===== src/rtl/gpio_pos_pkg.sv =====
// ============================================================================
//  Module : gpio_pos_pkg
//  Shared state type and default timing for the GPIO position sampler.
//  Rev    : 1.0  initial release
// ============================================================================
`default_nettype none

package gpio_pos_pkg;

    typedef enum logic [1:0] {
        S_IDLE   = 2'd0,
        S_SETTLE = 2'd1,
        S_LOCKED = 2'd2,
        S_HOLD   = 2'd3
    } pos_state_t;

    localparam int STABLE_10MS_25M = 250000;
    localparam int LOST_100MS_25M  = 2500000;

    function automatic int max_int(input int a, input int b);
        return (a > b) ? a : b;
    endfunction

endpackage

`default_nettype wire


===== src/rtl/gpio_pos_sampler_sync2.sv =====
// ============================================================================
//  Module : sync2
//  Generic 2-flop synchronizer for asynchronous input buses.
//  Rev    : 1.0  initial release
// ============================================================================
`default_nettype none

module sync2 #(
    parameter int W = 1
) (
    input  logic         i_clk,
    input  logic         i_rst_n,
    input  logic [W-1:0] i_d,
    output logic [W-1:0] o_q
);

    logic [W-1:0] meta_q;
    logic [W-1:0] sync_q;

    always_ff @(posedge i_clk or negedge i_rst_n) begin
        if (!i_rst_n) begin
            meta_q <= '0;
            sync_q <= '0;
        end else begin
            meta_q <= i_d;
            sync_q <= meta_q;
        end
    end

    assign o_q = sync_q;

endmodule

`default_nettype wire


===== src/rtl/gpio_pos_sampler.sv =====
// ============================================================================
//  Module : gpio_pos_sampler
//  Synchronises, debounces and bridges dropouts of the sensor detect/position.
//  Rev    : 1.0  initial release
// ============================================================================
`default_nettype none

module gpio_pos_sampler
    import gpio_pos_pkg::*;
#(
    parameter int POS_W      = 3,
    parameter int STABLE_CYC = STABLE_10MS_25M,
    parameter int LOST_CYC   = LOST_100MS_25M
) (
    input  logic             i_clk,
    input  logic             i_rst_n,
    input  logic             i_detect,
    input  logic [POS_W-1:0] i_pos,
    output logic [POS_W-1:0] o_pos,
    output logic             o_valid,
    output logic             o_pos_chg,
    output logic             o_lost
);

    localparam int MAX_CYC = max_int(STABLE_CYC, LOST_CYC);
    localparam int CNT_W   = (MAX_CYC > 1) ? $clog2(MAX_CYC) : 1;
    localparam logic [CNT_W-1:0] STABLE_LAST = CNT_W'(STABLE_CYC - 1);
    localparam logic [CNT_W-1:0] LOST_LAST   = CNT_W'(LOST_CYC - 1);

    logic [POS_W:0]   sync_w;
    logic             det_w;
    logic [POS_W-1:0] pos_w;

    sync2 #(.W(POS_W + 1)) u_sync (
        .i_clk   (i_clk),
        .i_rst_n (i_rst_n),
        .i_d     ({i_detect, i_pos}),
        .o_q     (sync_w)
    );

    assign det_w = sync_w[POS_W];
    assign pos_w = sync_w[POS_W-1:0];

    pos_state_t       state_q, state_d;
    logic [CNT_W-1:0] cnt_q, cnt_d;
    logic [POS_W-1:0] cand_q, cand_d;
    logic [POS_W-1:0] pos_q, pos_d;
    logic             valid_q, valid_d;
    logic             chg_q, chg_d;
    logic             lost_q, lost_d;

    always_comb begin
        state_d = state_q;
        cnt_d   = cnt_q;
        cand_d  = cand_q;
        pos_d   = pos_q;
        valid_d = valid_q;
        chg_d   = 1'b0;
        lost_d  = 1'b0;
        case (state_q)
            S_IDLE: begin
                if (det_w) begin
                    state_d = S_SETTLE;
                    cand_d  = pos_w;
                    cnt_d   = '0;
                end
            end
            S_SETTLE: begin
                if (!det_w) begin
                    state_d = S_IDLE;
                    cnt_d   = '0;
                end else if (pos_w != cand_q) begin
                    cand_d = pos_w;
                    cnt_d  = '0;
                end else if (cnt_q == STABLE_LAST) begin
                    state_d = S_LOCKED;
                    pos_d   = cand_q;
                    valid_d = 1'b1;
                    chg_d   = 1'b1;
                    cnt_d   = '0;
                end else begin
                    cnt_d = cnt_q + 1'b1;
                end
            end
            S_LOCKED: begin
                // Detect loss wins over any simultaneous position movement.
                if (!det_w) begin
                    state_d = S_HOLD;
                    cnt_d   = '0;
                end else if (pos_w == pos_q) begin
                    cand_d = pos_q;
                    cnt_d  = '0;
                end else if (pos_w != cand_q) begin
                    cand_d = pos_w;
                    cnt_d  = '0;
                end else if (cnt_q == STABLE_LAST) begin
                    pos_d = cand_q;
                    chg_d = 1'b1;
                    cnt_d = '0;
                end else begin
                    cnt_d = cnt_q + 1'b1;
                end
            end
            S_HOLD: begin
                if (det_w) begin
                    state_d = S_LOCKED;
                    cnt_d   = '0;
                end else if (cnt_q == LOST_LAST) begin
                    state_d = S_IDLE;
                    valid_d = 1'b0;
                    lost_d  = 1'b1;
                    cnt_d   = '0;
                end else begin
                    cnt_d = cnt_q + 1'b1;
                end
            end
            default: begin
                state_d = S_IDLE;
                cnt_d   = '0;
            end
        endcase
    end

    always_ff @(posedge i_clk or negedge i_rst_n) begin
        if (!i_rst_n) begin
            state_q <= S_IDLE;
            cnt_q   <= '0;
            cand_q  <= '0;
            pos_q   <= '0;
            valid_q <= 1'b0;
            chg_q   <= 1'b0;
            lost_q  <= 1'b0;
        end else begin
            state_q <= state_d;
            cnt_q   <= cnt_d;
            cand_q  <= cand_d;
            pos_q   <= pos_d;
            valid_q <= valid_d;
            chg_q   <= chg_d;
            lost_q  <= lost_d;
        end
    end

    assign o_pos     = pos_q;
    assign o_valid   = valid_q;
    assign o_pos_chg = chg_q;
    assign o_lost    = lost_q;

endmodule

`default_nettype wire


===== config.mk =====
export PLATFORM = ihp-sg13g2
export DESIGN_NAME = gpio_pos_sampler
export DESIGN_NICKNAME = d
export VERILOG_FILES = /design/src/rtl/gpio_pos_pkg.sv /design/src/rtl/gpio_pos_sampler_sync2.sv /design/src/rtl/gpio_pos_sampler.sv
export SDC_FILE = /design/constraint.sdc
export NUM_CORES = 1
export LEC_CHECK = 0
export BUFFER_PORTS_ARGS = -buffer_cell sg13g2_buf_4
export CELL_PAD_IN_SITES_DETAIL_PLACEMENT = 0
export CELL_PAD_IN_SITES_GLOBAL_PLACEMENT = 1
export CORE_MARGIN = 22
export CORE_UTILIZATION = 35
export CTS_BUF_LIST = sg13g2_buf_16
export DETAILED_ROUTE_END_ITERATION = 8
export GPL_ROUTABILITY_DRIVEN = 0
export GPL_TIMING_DRIVEN = 0
export PLACE_DENSITY = 0.67
export SYNTH_ARGS = -nofsm -noshare
export SYNTH_HDL_FRONTEND = slang
export SYNTH_SLANG_ARGS = --single-unit

===== constraint.sdc =====
create_clock -name i_clk -period 2.7 [get_ports i_clk]
set_clock_uncertainty 0.05 [all_clocks]
set_input_delay 0.135 -clock i_clk [delete_from_list [all_inputs] [get_ports i_clk]]
set_output_delay 0.135 -clock i_clk [all_outputs]
set_load 0.005 [all_outputs]

* Word-level counts from Yosys, hierarchy flattened
Cells that the tools add are included.
Widths: inputs -> output; s select.
** Operators by class
- Add/sub/neg operators :: 1
- Equality and inequality tests :: 19
- Mux-type cells :: 44
- Reduce and logical (&&, ||, !) cells :: 8
** Operator list (count)
- $mux 22 :: 8
- $pmux 22 s4 :: 1
- $mux 3 :: 10
- $add 22x1->22 const B :: 1
- $eq 22x18->1 const B :: 1
- $eq 22x22->1 const B :: 1
- $mux 2 :: 7
- $mux 1 :: 13
- $ne 2x2->1 const B :: 6
- $pmux 3 s3 :: 1
- $pmux 2 s4 :: 1
- $reduce_and 4->1 :: 2
- $ne 2x1->1 const B :: 3
- $ne 3x3->1 const B :: 2
- $pmux 3 s2 :: 1
- $reduce_and 6->1 :: 1
- $reduce_and 5->1 :: 1
- $eq 2x2->1 const B :: 2
- $pmux 1 s2 :: 2
- $reduce_bool 2->1 :: 2
- $eq 3x3->1 :: 1
- $ne 3x2->1 const B :: 1
- $ne 3x3->1 :: 1
- $reduce_bool 3->1 :: 1
- other kinds (2) :: 2
** Storage, ports and cells
- Flip-flop bits (word level) :: 41
- Input port bits :: 6
- Output and inout bits :: 6
- Word-level logic and storage cells :: 81

* Logic depth before layout (Yosys ltp)
Gate-level depths: netlist of run 1.
- Depth after elaboration :: 6
- Gate-level depth with buffers :: 7
- Mapped depth without buffers :: 5

* Modules after synthesis
From an unflattened synthesis of run 1, not the netlist that was laid out.
** Unflattened totals
- Cells, all modules :: 228
- Area, all modules :: 4002.3 sq um
** Modules (own cells, without submodules)
- gpio_pos_sampler :: instances 1, cells each 220, area each 3610.4 sq um, sequential area each 1616.6 sq um
- sync2 :: instances 1, cells each 8, area each 391.9 sq um, sequential area each 391.9 sq um

* Worst setup path before layout of run 1
No wires, ideal clock.
- Kind :: register to register
- Start point :: register cnt_q[0]
- End point :: register cnt_q[10]
- Setup time :: 0.132 ns
- Arrival :: 1.073 ns
- Required time :: 2.518 ns
- Slack :: 1.445 ns
- Stages on the path, launching flop included :: 6
- Buffers on the path :: 0
- Period minus slack after synthesis :: 1.255 ns
- Cells stage by stage :: dfrbpq_1 > nand4_1 > nor2_2 > nand3_1 > a221oi_1 > nor2_1
** Between the ends
- Cells in the longest elaborated chain, start to end :: 6
- Elaborated cells on any way between the ends :: 11
- Classes of those cells :: add/sub: 1; eq/ne: 2; mux: 8
** RTL lines
- start: declaration :: RTL line gpio_pos_sampler.sv:45 : logic [CNT_W-1:0] cnt_q, cnt_d;
- start signal: assignment :: RTL line gpio_pos_sampler.sv:135 : cnt_q <= cnt_d;
- $add 22x1->22 or $eq 22x18->1 (tied branches)
- $mux 22 :: RTL line gpio_pos_sampler.sv:75, gpio_pos_sampler.sv:96
- $mux 22 :: RTL line gpio_pos_sampler.sv:93 : end else if (pos_w != cand_q) begin
- $mux 22 :: RTL line gpio_pos_sampler.sv:90 : end else if (pos_w == pos_q) begin
- $mux 22 :: RTL line gpio_pos_sampler.sv:87 : if (!det_w) begin
- $pmux 22 s4 * :: RTL line gpio_pos_sampler.sv:60 : case (state_q)
Every way passes the cells marked *; elsewhere a longest branch is shown, timed or not.
A chain may end at the register's enable or synchronous reset.

* Final worst setup path of run 1
- Start point :: register cnt_q[0]
- End point :: register cnt_q[5]
The elaborated chain is that of the path after synthesis.

==> results of run 1 <==
## metrics by stage
step	cell area, um^2	total power (W)	hold WS (ns)
2_1_floorplan	3563	0.0008612	0.1172
3_3_place_gp	3723	0.0008788	0.1344
3_5_place_dp	3796	0.0008827	0.1342
4_1_cts	4258	0.001579	0.0004322
5_1_grt	4307	0.001612	0.1431
6_report	4307	0.001571	0.1401
## synthesized netlist by cell type
cell	instances	area share (%)
nor3_1	7	1.8
nor2_2	1	0.31
nand3_1	8	2.0
buf_1	2	0.41
buf_2	2	0.51
nand2b_1	2	0.51
and2_1	6	1.5
a221oi_1	3	1.2
nor4_2	1	0.61
a21oi_1	3	0.76
xnor2_1	7	2.9
o21ai_1	1	0.25
xor2_1	21	8.6
and4_1	7	2.9
and3_1	3	1.1
nor2b_1	2	0.51
nand4_1	13	4.0
mux2_1	7	3.6
nor4_1	3	0.92
or2_1	1	0.25
nor2_1	29	5.9
nand2_1	12	2.4
nand3b_1	1	0.36
inv_1	3	0.46
dfrbpq_1	41	56
## flip-flops by register name, indices dropped and copies added, names as in the netlist
name	count
u_sync.meta_q	4
o_lost	1
state_q	2
o_pos_chg	1
o_valid	1
cand_q	3
o_pos	3
u_sync.o_q	4
cnt_q	22
## kinds of logic after synthesis
| group | share of synthesized area, % |
|---|---|
| AOI/OAI and AO/OA | 2.240 |
| xor gates and xnor gates | 11.41 |
| buffers and inverters | 1.375 |
| DFF | 56.36 |
| muxes | 3.564 |
| and+or+nand+nor | 25.05 |
## worst max path at each step
stage / to / slack (ns) / cells past startpoint
finish: cnt_q[5]$_DFFE_PN0P_ / 0.96 / 6
CTS: cnt_q[8]$_DFFE_PN0P_ / 0.93 / 6
global placement: cnt_q[8]$_DFFE_PN0P_ / 1.00 / 5
detailed placement: cnt_q[8]$_DFFE_PN0P_ / 0.95 / 6
floorplan: cnt_q[10]$_DFFE_PN0P_ / 1.44 / 5
global route: cnt_q[8]$_DFFE_PN0P_ / 0.77 / 6
## report_power, final
part	switching, W	total (W)	internal [W]
combinational	0.0000232	0.0000422	0.0000189
clock	0.000199	0.000691	0.000491
sequential	0.00000621	0.000837	0.000831
## metal layers
metal | up-vias | wire length, um | GRT usage [%]
Metal4 | 0 | 10 | 0
Metal5 | - | 0 | 0
Metal1 | 757 | - | -
Metal3 | 8 | 2688 | 6.798
Metal2 | 615 | 2883 | 9.218
## worst reg2reg max path, stage by stage, from the launching register on
cell and delay [ns]:
dfrbpq_1 0.22, nand4_1 0.28, nor2_2 0.15, buf_1 0.19, nand3_1 0.14, a221oi_1 0.45
nor2_1 0.12
## cell type report
type | count | area [um^2] | share of cell area [%]
timing repair buffer | 25 | 297.6 | 6.908
buffer | 4 | 32.66 | 0.7582
clock inverter | 7 | 38.10 | 0.8846
multi-input combinational | 138 | 1506 | 34.96
sequential | 41 | 2009 | 46.63
clock buffer | 9 | 408.2 | 9.478
inverter | 3 | 16.33 | 0.3791
==> flow_summary.yaml, run 1 <==
setup_path:
  cpPeakStageDelay_ns: 0.45
  crit_slowest_cell: "a221oi_1"
  cp-startpoint: "cnt_q[0]$_DFFE_PN0P_"
  regToRegEndpoint: "cnt_q[5]$_DFFE_PN0P_"
  setup.worst_path.start_class: "flip-flop"
  setup.worst_path.class: "flip-flop to flip-flop"
  regToRegSetupSlack_ns: 0.96
  worstPathCellList: "nand4_1 > nor2_2 > buf_1 > nand3_1 > a221oi_1 > nor2_1"
  critPathCaptureType: "flip-flop"
  cp.arrival_ns: 1.71
  worst_path_dominant_cell_family: "simple AND/OR/NAND/NOR gates"
  critPathRequiredTime_ns: 2.67
  worstPathBufferInverterCount: 1
  number_of_cell_instances_on_the_worst_register_to_register_path: 6
  largest_fanout_on_the_critical_path: 8
  r2r_start: "cnt_q[0]$_DFFE_PN0P_"
route:
  firstDrtPassIters: 4
  route.detailed.vias_per_inst: 6.079
  wirelength_mm: 5.582
  vias: 1380
  detail_route.iter0.violations: 52
  drcViolationCount: 0
  route.detailed.wl_per_inst_um: 24.59
  final_antenna_net_count: 0
pwr:
  vdd_ir_drop_max_mv: 2.425
  power_leakage_nw: 377.0
  power_density_mw_per_mm2: 364.6
status:
  run_status: "finished clean"
clock_network:
  postCtsSetupRepairBufs: 0
  htree_levels: 3
  total_cts_buffers: 9
  clock_latency_ns: 0.16
  cts-root-buf: "buf_16"
  cts-root-to-sink-buffers: 2
  post_cts_resize_count: 0
  cts_sinks: 41
  cts.reportedPaths.clkPinSlew_ns: 0.02
  holdBufCountCts: 1
  cts_tree: "built"
min_path:
  worst_hold_path_type: "flip-flop to flip-flop"
  hold_path_cell_cnt: 0
  end_of_the_worst_hold_path: "u_sync.o_q[3]$_DFF_PN0_"
  hold_path.startpoint: "u_sync.meta_q[3]$_DFF_PN0_"
yosys:
  synthDistinctLibCells: 25
  fraction_of_the_yosys_area_taken_by_sequential_cells_pct: 56.36
  synth_seq_cells: 41
  syn_area_per_cell_um2: 19.16
  postSynthNetCount: 192
  synth.cell_area_mm2: 0.003563
  synthCells: 186
  yosys_warnings: 1
final_layout:
  layout.filler_cells: 586
  final-instance-count-excl-fill: 227
  layout.cells.most_common_list: "dfrbpq_1, nor2_1, xor2_1, nand4_1"
  antenna_cells_inserted: 0
  nets: 228
  final_core_util_pct: 43.48
  most_common_library_cell_in_the_layout_ignoring_fill_and_taps: "dfrbpq_1"
  synthToLayoutAreaGrowth_pct: 20.88
  drive_gt1_share_pct: 10.57
floorplan:
  tapCellCount: 0
  die_x_um: 144.9
  floorplan.initialDensity_pct: 35.97
  ioPinCount: 12
  die-area_mm2: 0.02100
  die_h_um: 144.9
  std_cell_rows: 26
  design.core.area_mm2: 0.009907
global_route:
  globalRouteOverflowTotal: 0
  grt_max_degree: 9
  via_count_of_the_first_global_routing_pass: 1508
  global_route_wire_length_before_repair_mm: 9.086
  antenna_found_initial: 0
  grt_usage_pct: 3.937
timing:
  report.final.hold_viol_count: 0
  setup-tns-final_ns: 0
  fanout_violations: 0
  finalMaxSlewViolations: 0
  finalCritPeriodShare_pct: 64.46
  timing_worst_slew_pin_value_ns: 0.5132
  setup_violations: 0
  min_period_ns: 1.740
  setup_repair_after_global_routing_missed_its_margin: "false"
  worst_slack_ns: 0.9596
  achievable-frequency_ghz: 0.5746
  max_slew_margin_pct: 79.53
placed_design:
  dp.final_hpwl_mm: 4.070
  worst_setup_slack_after_placement_ns: 0.9470
  dp_cells: 207
  buffer_ports.inserted: 11
job:
  max-cap-violations: 0
Power figures use the tool's default switching activity.
==> inputs of run 2 (changes only) <==
Clock period 2.7 ns to 1.75 ns, I/O delays scaled along.
==> run 2 against run 1 <==
Count of clock-buffer cells in the layout stayed put. First-iteration DRC count is 25% lower. Combinational power is 59% higher. Wire length is 0.20% higher. Critical endpoint is now cnt_q[17]$_DFFE_PN0P_. Highest routed layer unchanged. Utilization is 0.15 points higher. Largest power group unchanged. Cell count is 0.44% higher. Sequential cell count stayed put. Fmax is 12% higher.
==> flow_summary.yaml, run 2 (synthesis results as in run 1) <==
setup_path:
  critPathCaptureType: "flip-flop"
  critPathRequiredTime_ns: 1.73
  regToRegEndpoint: "cnt_q[17]$_DFFE_PN0P_"
  r2r_start: "state_q[1]$_DFFE_PN0P_"
  regToRegSetupSlack_ns: 0.20
  setup.worst_path.class: "flip-flop to flip-flop"
  number_of_cell_instances_on_the_worst_register_to_register_path: 7
  crit_slowest_cell: "nor4_2"
  largest_fanout_on_the_critical_path: 8
  cpPeakStageDelay_ns: 0.37
  worstPathCellList: "buf_2 > buf_1 > nor3_1 > nor4_2 > nand4_1 > xnor2_1 > nor2b_1"
  cp.arrival_ns: 1.53
  setup.worst_path.start_class: "flip-flop"
route:
  wl_metal2_mm: 2.878
  route.detailed.wl_per_inst_um: 24.53
  final_antenna_net_count: 0
  metal3_length_mm: 2.684
  wirelength_mm: 5.593
  detail_route.iter0.violations: 39
  vias: 1381
  metal4_wirelength_um: 31
  drcViolationCount: 0
  firstDrtPassIters: 4
  route.detailed.vias_per_inst: 6.057
global_route:
  globalRouteOverflowTotal: 0
  antenna_found_initial: 0
  grt_most_used_layer: "Metal2"
  via_count_of_the_first_global_routing_pass: 1519
  grt_max_degree: 9
  grt_usage_pct: 3.951
  grt.metal4_usage_pct: 0
  global_route_wire_length_before_repair_mm: 9.129
  grt_util_metal2_pct: 9.240
  grt_util_metal3_pct: 6.831
status:
  run_status: "finished clean"
floorplan:
  design.core.area_mm2: 0.009907
  die_h_um: 144.9
  die-area_mm2: 0.02100
  floorplan.initialDensity_pct: 35.97
  ioPinCount: 12
  tapCellCount: 0
  die_x_um: 144.9
  std_cell_rows: 26
min_path:
  hold_path.startpoint: "u_sync.meta_q[3]$_DFF_PN0_"
  worst_hold_path_type: "flip-flop to flip-flop"
  end_of_the_worst_hold_path: "u_sync.o_q[3]$_DFF_PN0_"
  hold_path_cell_cnt: 0
pwr:
  power_leakage_nw: 375.8
  vdd_ir_drop_max_mv: 3.741
  netSwitchingFraction_pct: 14.57
  comb_power_share_pct: 2.8
  internal_power_w: 0.002071
  power_density_mw_per_mm2: 561.1
  switching_power_w: 0.0003533
  seq_power_share_pct: 53.3
  totalPowerFinal_w: 0.002425
  share_clk_of_total_power_pct: 44.0
clock_network:
  post_cts_resize_count: 0
  htree_levels: 3
  clock_latency_ns: 0.16
  cts-root-buf: "buf_16"
  total_cts_buffers: 9
  cts_tree: "built"
  cts-root-to-sink-buffers: 2
  cts.reportedPaths.clkPinSlew_ns: 0.02
  cts_sinks: 41
job:
  max-cap-violations: 0
placed_design:
  dp_cells: 207
  dp.final_hpwl_mm: 4.070
  buffer_ports.inserted: 11
  placed_area_mm2: 0.003796
timing:
  report.final.hold_viol_count: 0
  finalMaxSlewViolations: 0
  achievable-frequency_ghz: 0.6464
  fanout_violations: 0
  finalCritPeriodShare_pct: 88.41
  max_slew_margin_pct: 80.92
  setup_violations: 0
  min_period_ns: 1.547
  timing_worst_slew_pin_value_ns: 0.4784
  setup_repair_after_global_routing_missed_its_margin: "false"
final_layout:
  area.sequential_mm2: 0.002009
  largest_reg_flops: 22
  final_design_area_no_fill_mm2: 0.004322
  multiInputGateArea_mm2: 0.001506
  layout.cells.most_common_list: "dfrbpq_1, nor2_1, xor2_1, nand4_1"
  layout.filler_cells: 588
  regMostFlops: "cnt_q"
  nets: 229
  most_common_library_cell_in_the_layout_ignoring_fill_and_taps: "dfrbpq_1"
  final-instance-count-excl-fill: 228
  synthToLayoutAreaGrowth_pct: 21.28
  drive_gt1_share_pct: 10.96
  antenna_cells_inserted: 0
run 2: changes by cell type in the layout (fill, tap and decap cells not counted):
cell and change:
buf_4 +1
run 2: per-layer routing:
layer	vias up	share of wire, %
Metal1	760	-
Metal2	614	51
Metal3	7	48
Metal4	0	0.55
Metal5	-	0
run 2: repair_timing:
item	in CTS	in global routing
hold buffers	4	0
setup endpoints to repair	5	0
setup buffers	1	0
hold endpoints to repair	4	0
run 2: final cells by class:
| cell class | instances | share of cell area (%) |
|---|---|---|
| clock buffers | 9 | 9.446 |
| plain buffers | 4 | 0.7557 |
| flip-flops and latches | 41 | 46.47 |
| repair buffers | 26 | 7.221 |
| multi-input cells | 138 | 34.84 |
| inverters | 3 | 0.3778 |
| clock inverters | 7 | 0.8816 |
run 2: worst max path at each step:
stage                            end              startpoint  cells after the start  slack, ns
2_1_floorplan  cnt_q[10]$_DFFE_PN0P_    cnt_q[0]$_DFFE_PN0P_                      5       0.49
3_5_place_dp    cnt_q[8]$_DFFE_PN0P_    cnt_q[0]$_DFFE_PN0P_                      6     -0.003
3_3_place_gp    cnt_q[8]$_DFFE_PN0P_    cnt_q[0]$_DFFE_PN0P_                      5       0.05
5_1_grt        cnt_q[17]$_DFFE_PN0P_  state_q[1]$_DFFE_PN0P_                      7       0.05
4_1_cts        cnt_q[17]$_DFFE_PN0P_  state_q[1]$_DFFE_PN0P_                      7       0.19
6_report       cnt_q[17]$_DFFE_PN0P_  state_q[1]$_DFFE_PN0P_                      7       0.20
run 2: critical path: cells and delay by family (launching register included):
kind,cells,cell delay (ns)
flops,1,0.17
simple gates,4,0.87
buf+inv,2,0.23
xor+xnor,1,0.11
run 2: through the flow:
step                utilization [%]  hold WS, ns  setup slack [ns]  setup TNS [ns]
CTS                           43.63       0.1403            0.1883               0
floorplan                         -      0.06973            0.4949               0
global placement              37.58       0.1296           0.05481               0
finish                        43.63       0.1401            0.2029               0
global route                  43.63       0.1431           0.04686               0
detailed placement            38.32       0.1299         -0.003040       -0.003141
run 2: power groups by stage:
stage                     logic (W)  registers (W)  clock network, W
after floorplan           0.0000291        0.00130                 0
after global placement    0.0000551        0.00130                 0
after detailed placement  0.0000609        0.00130                 0
after CTS                 0.0000685        0.00129           0.00108
after global routing      0.0000741        0.00129           0.00112
final                     0.0000670        0.00129           0.00107
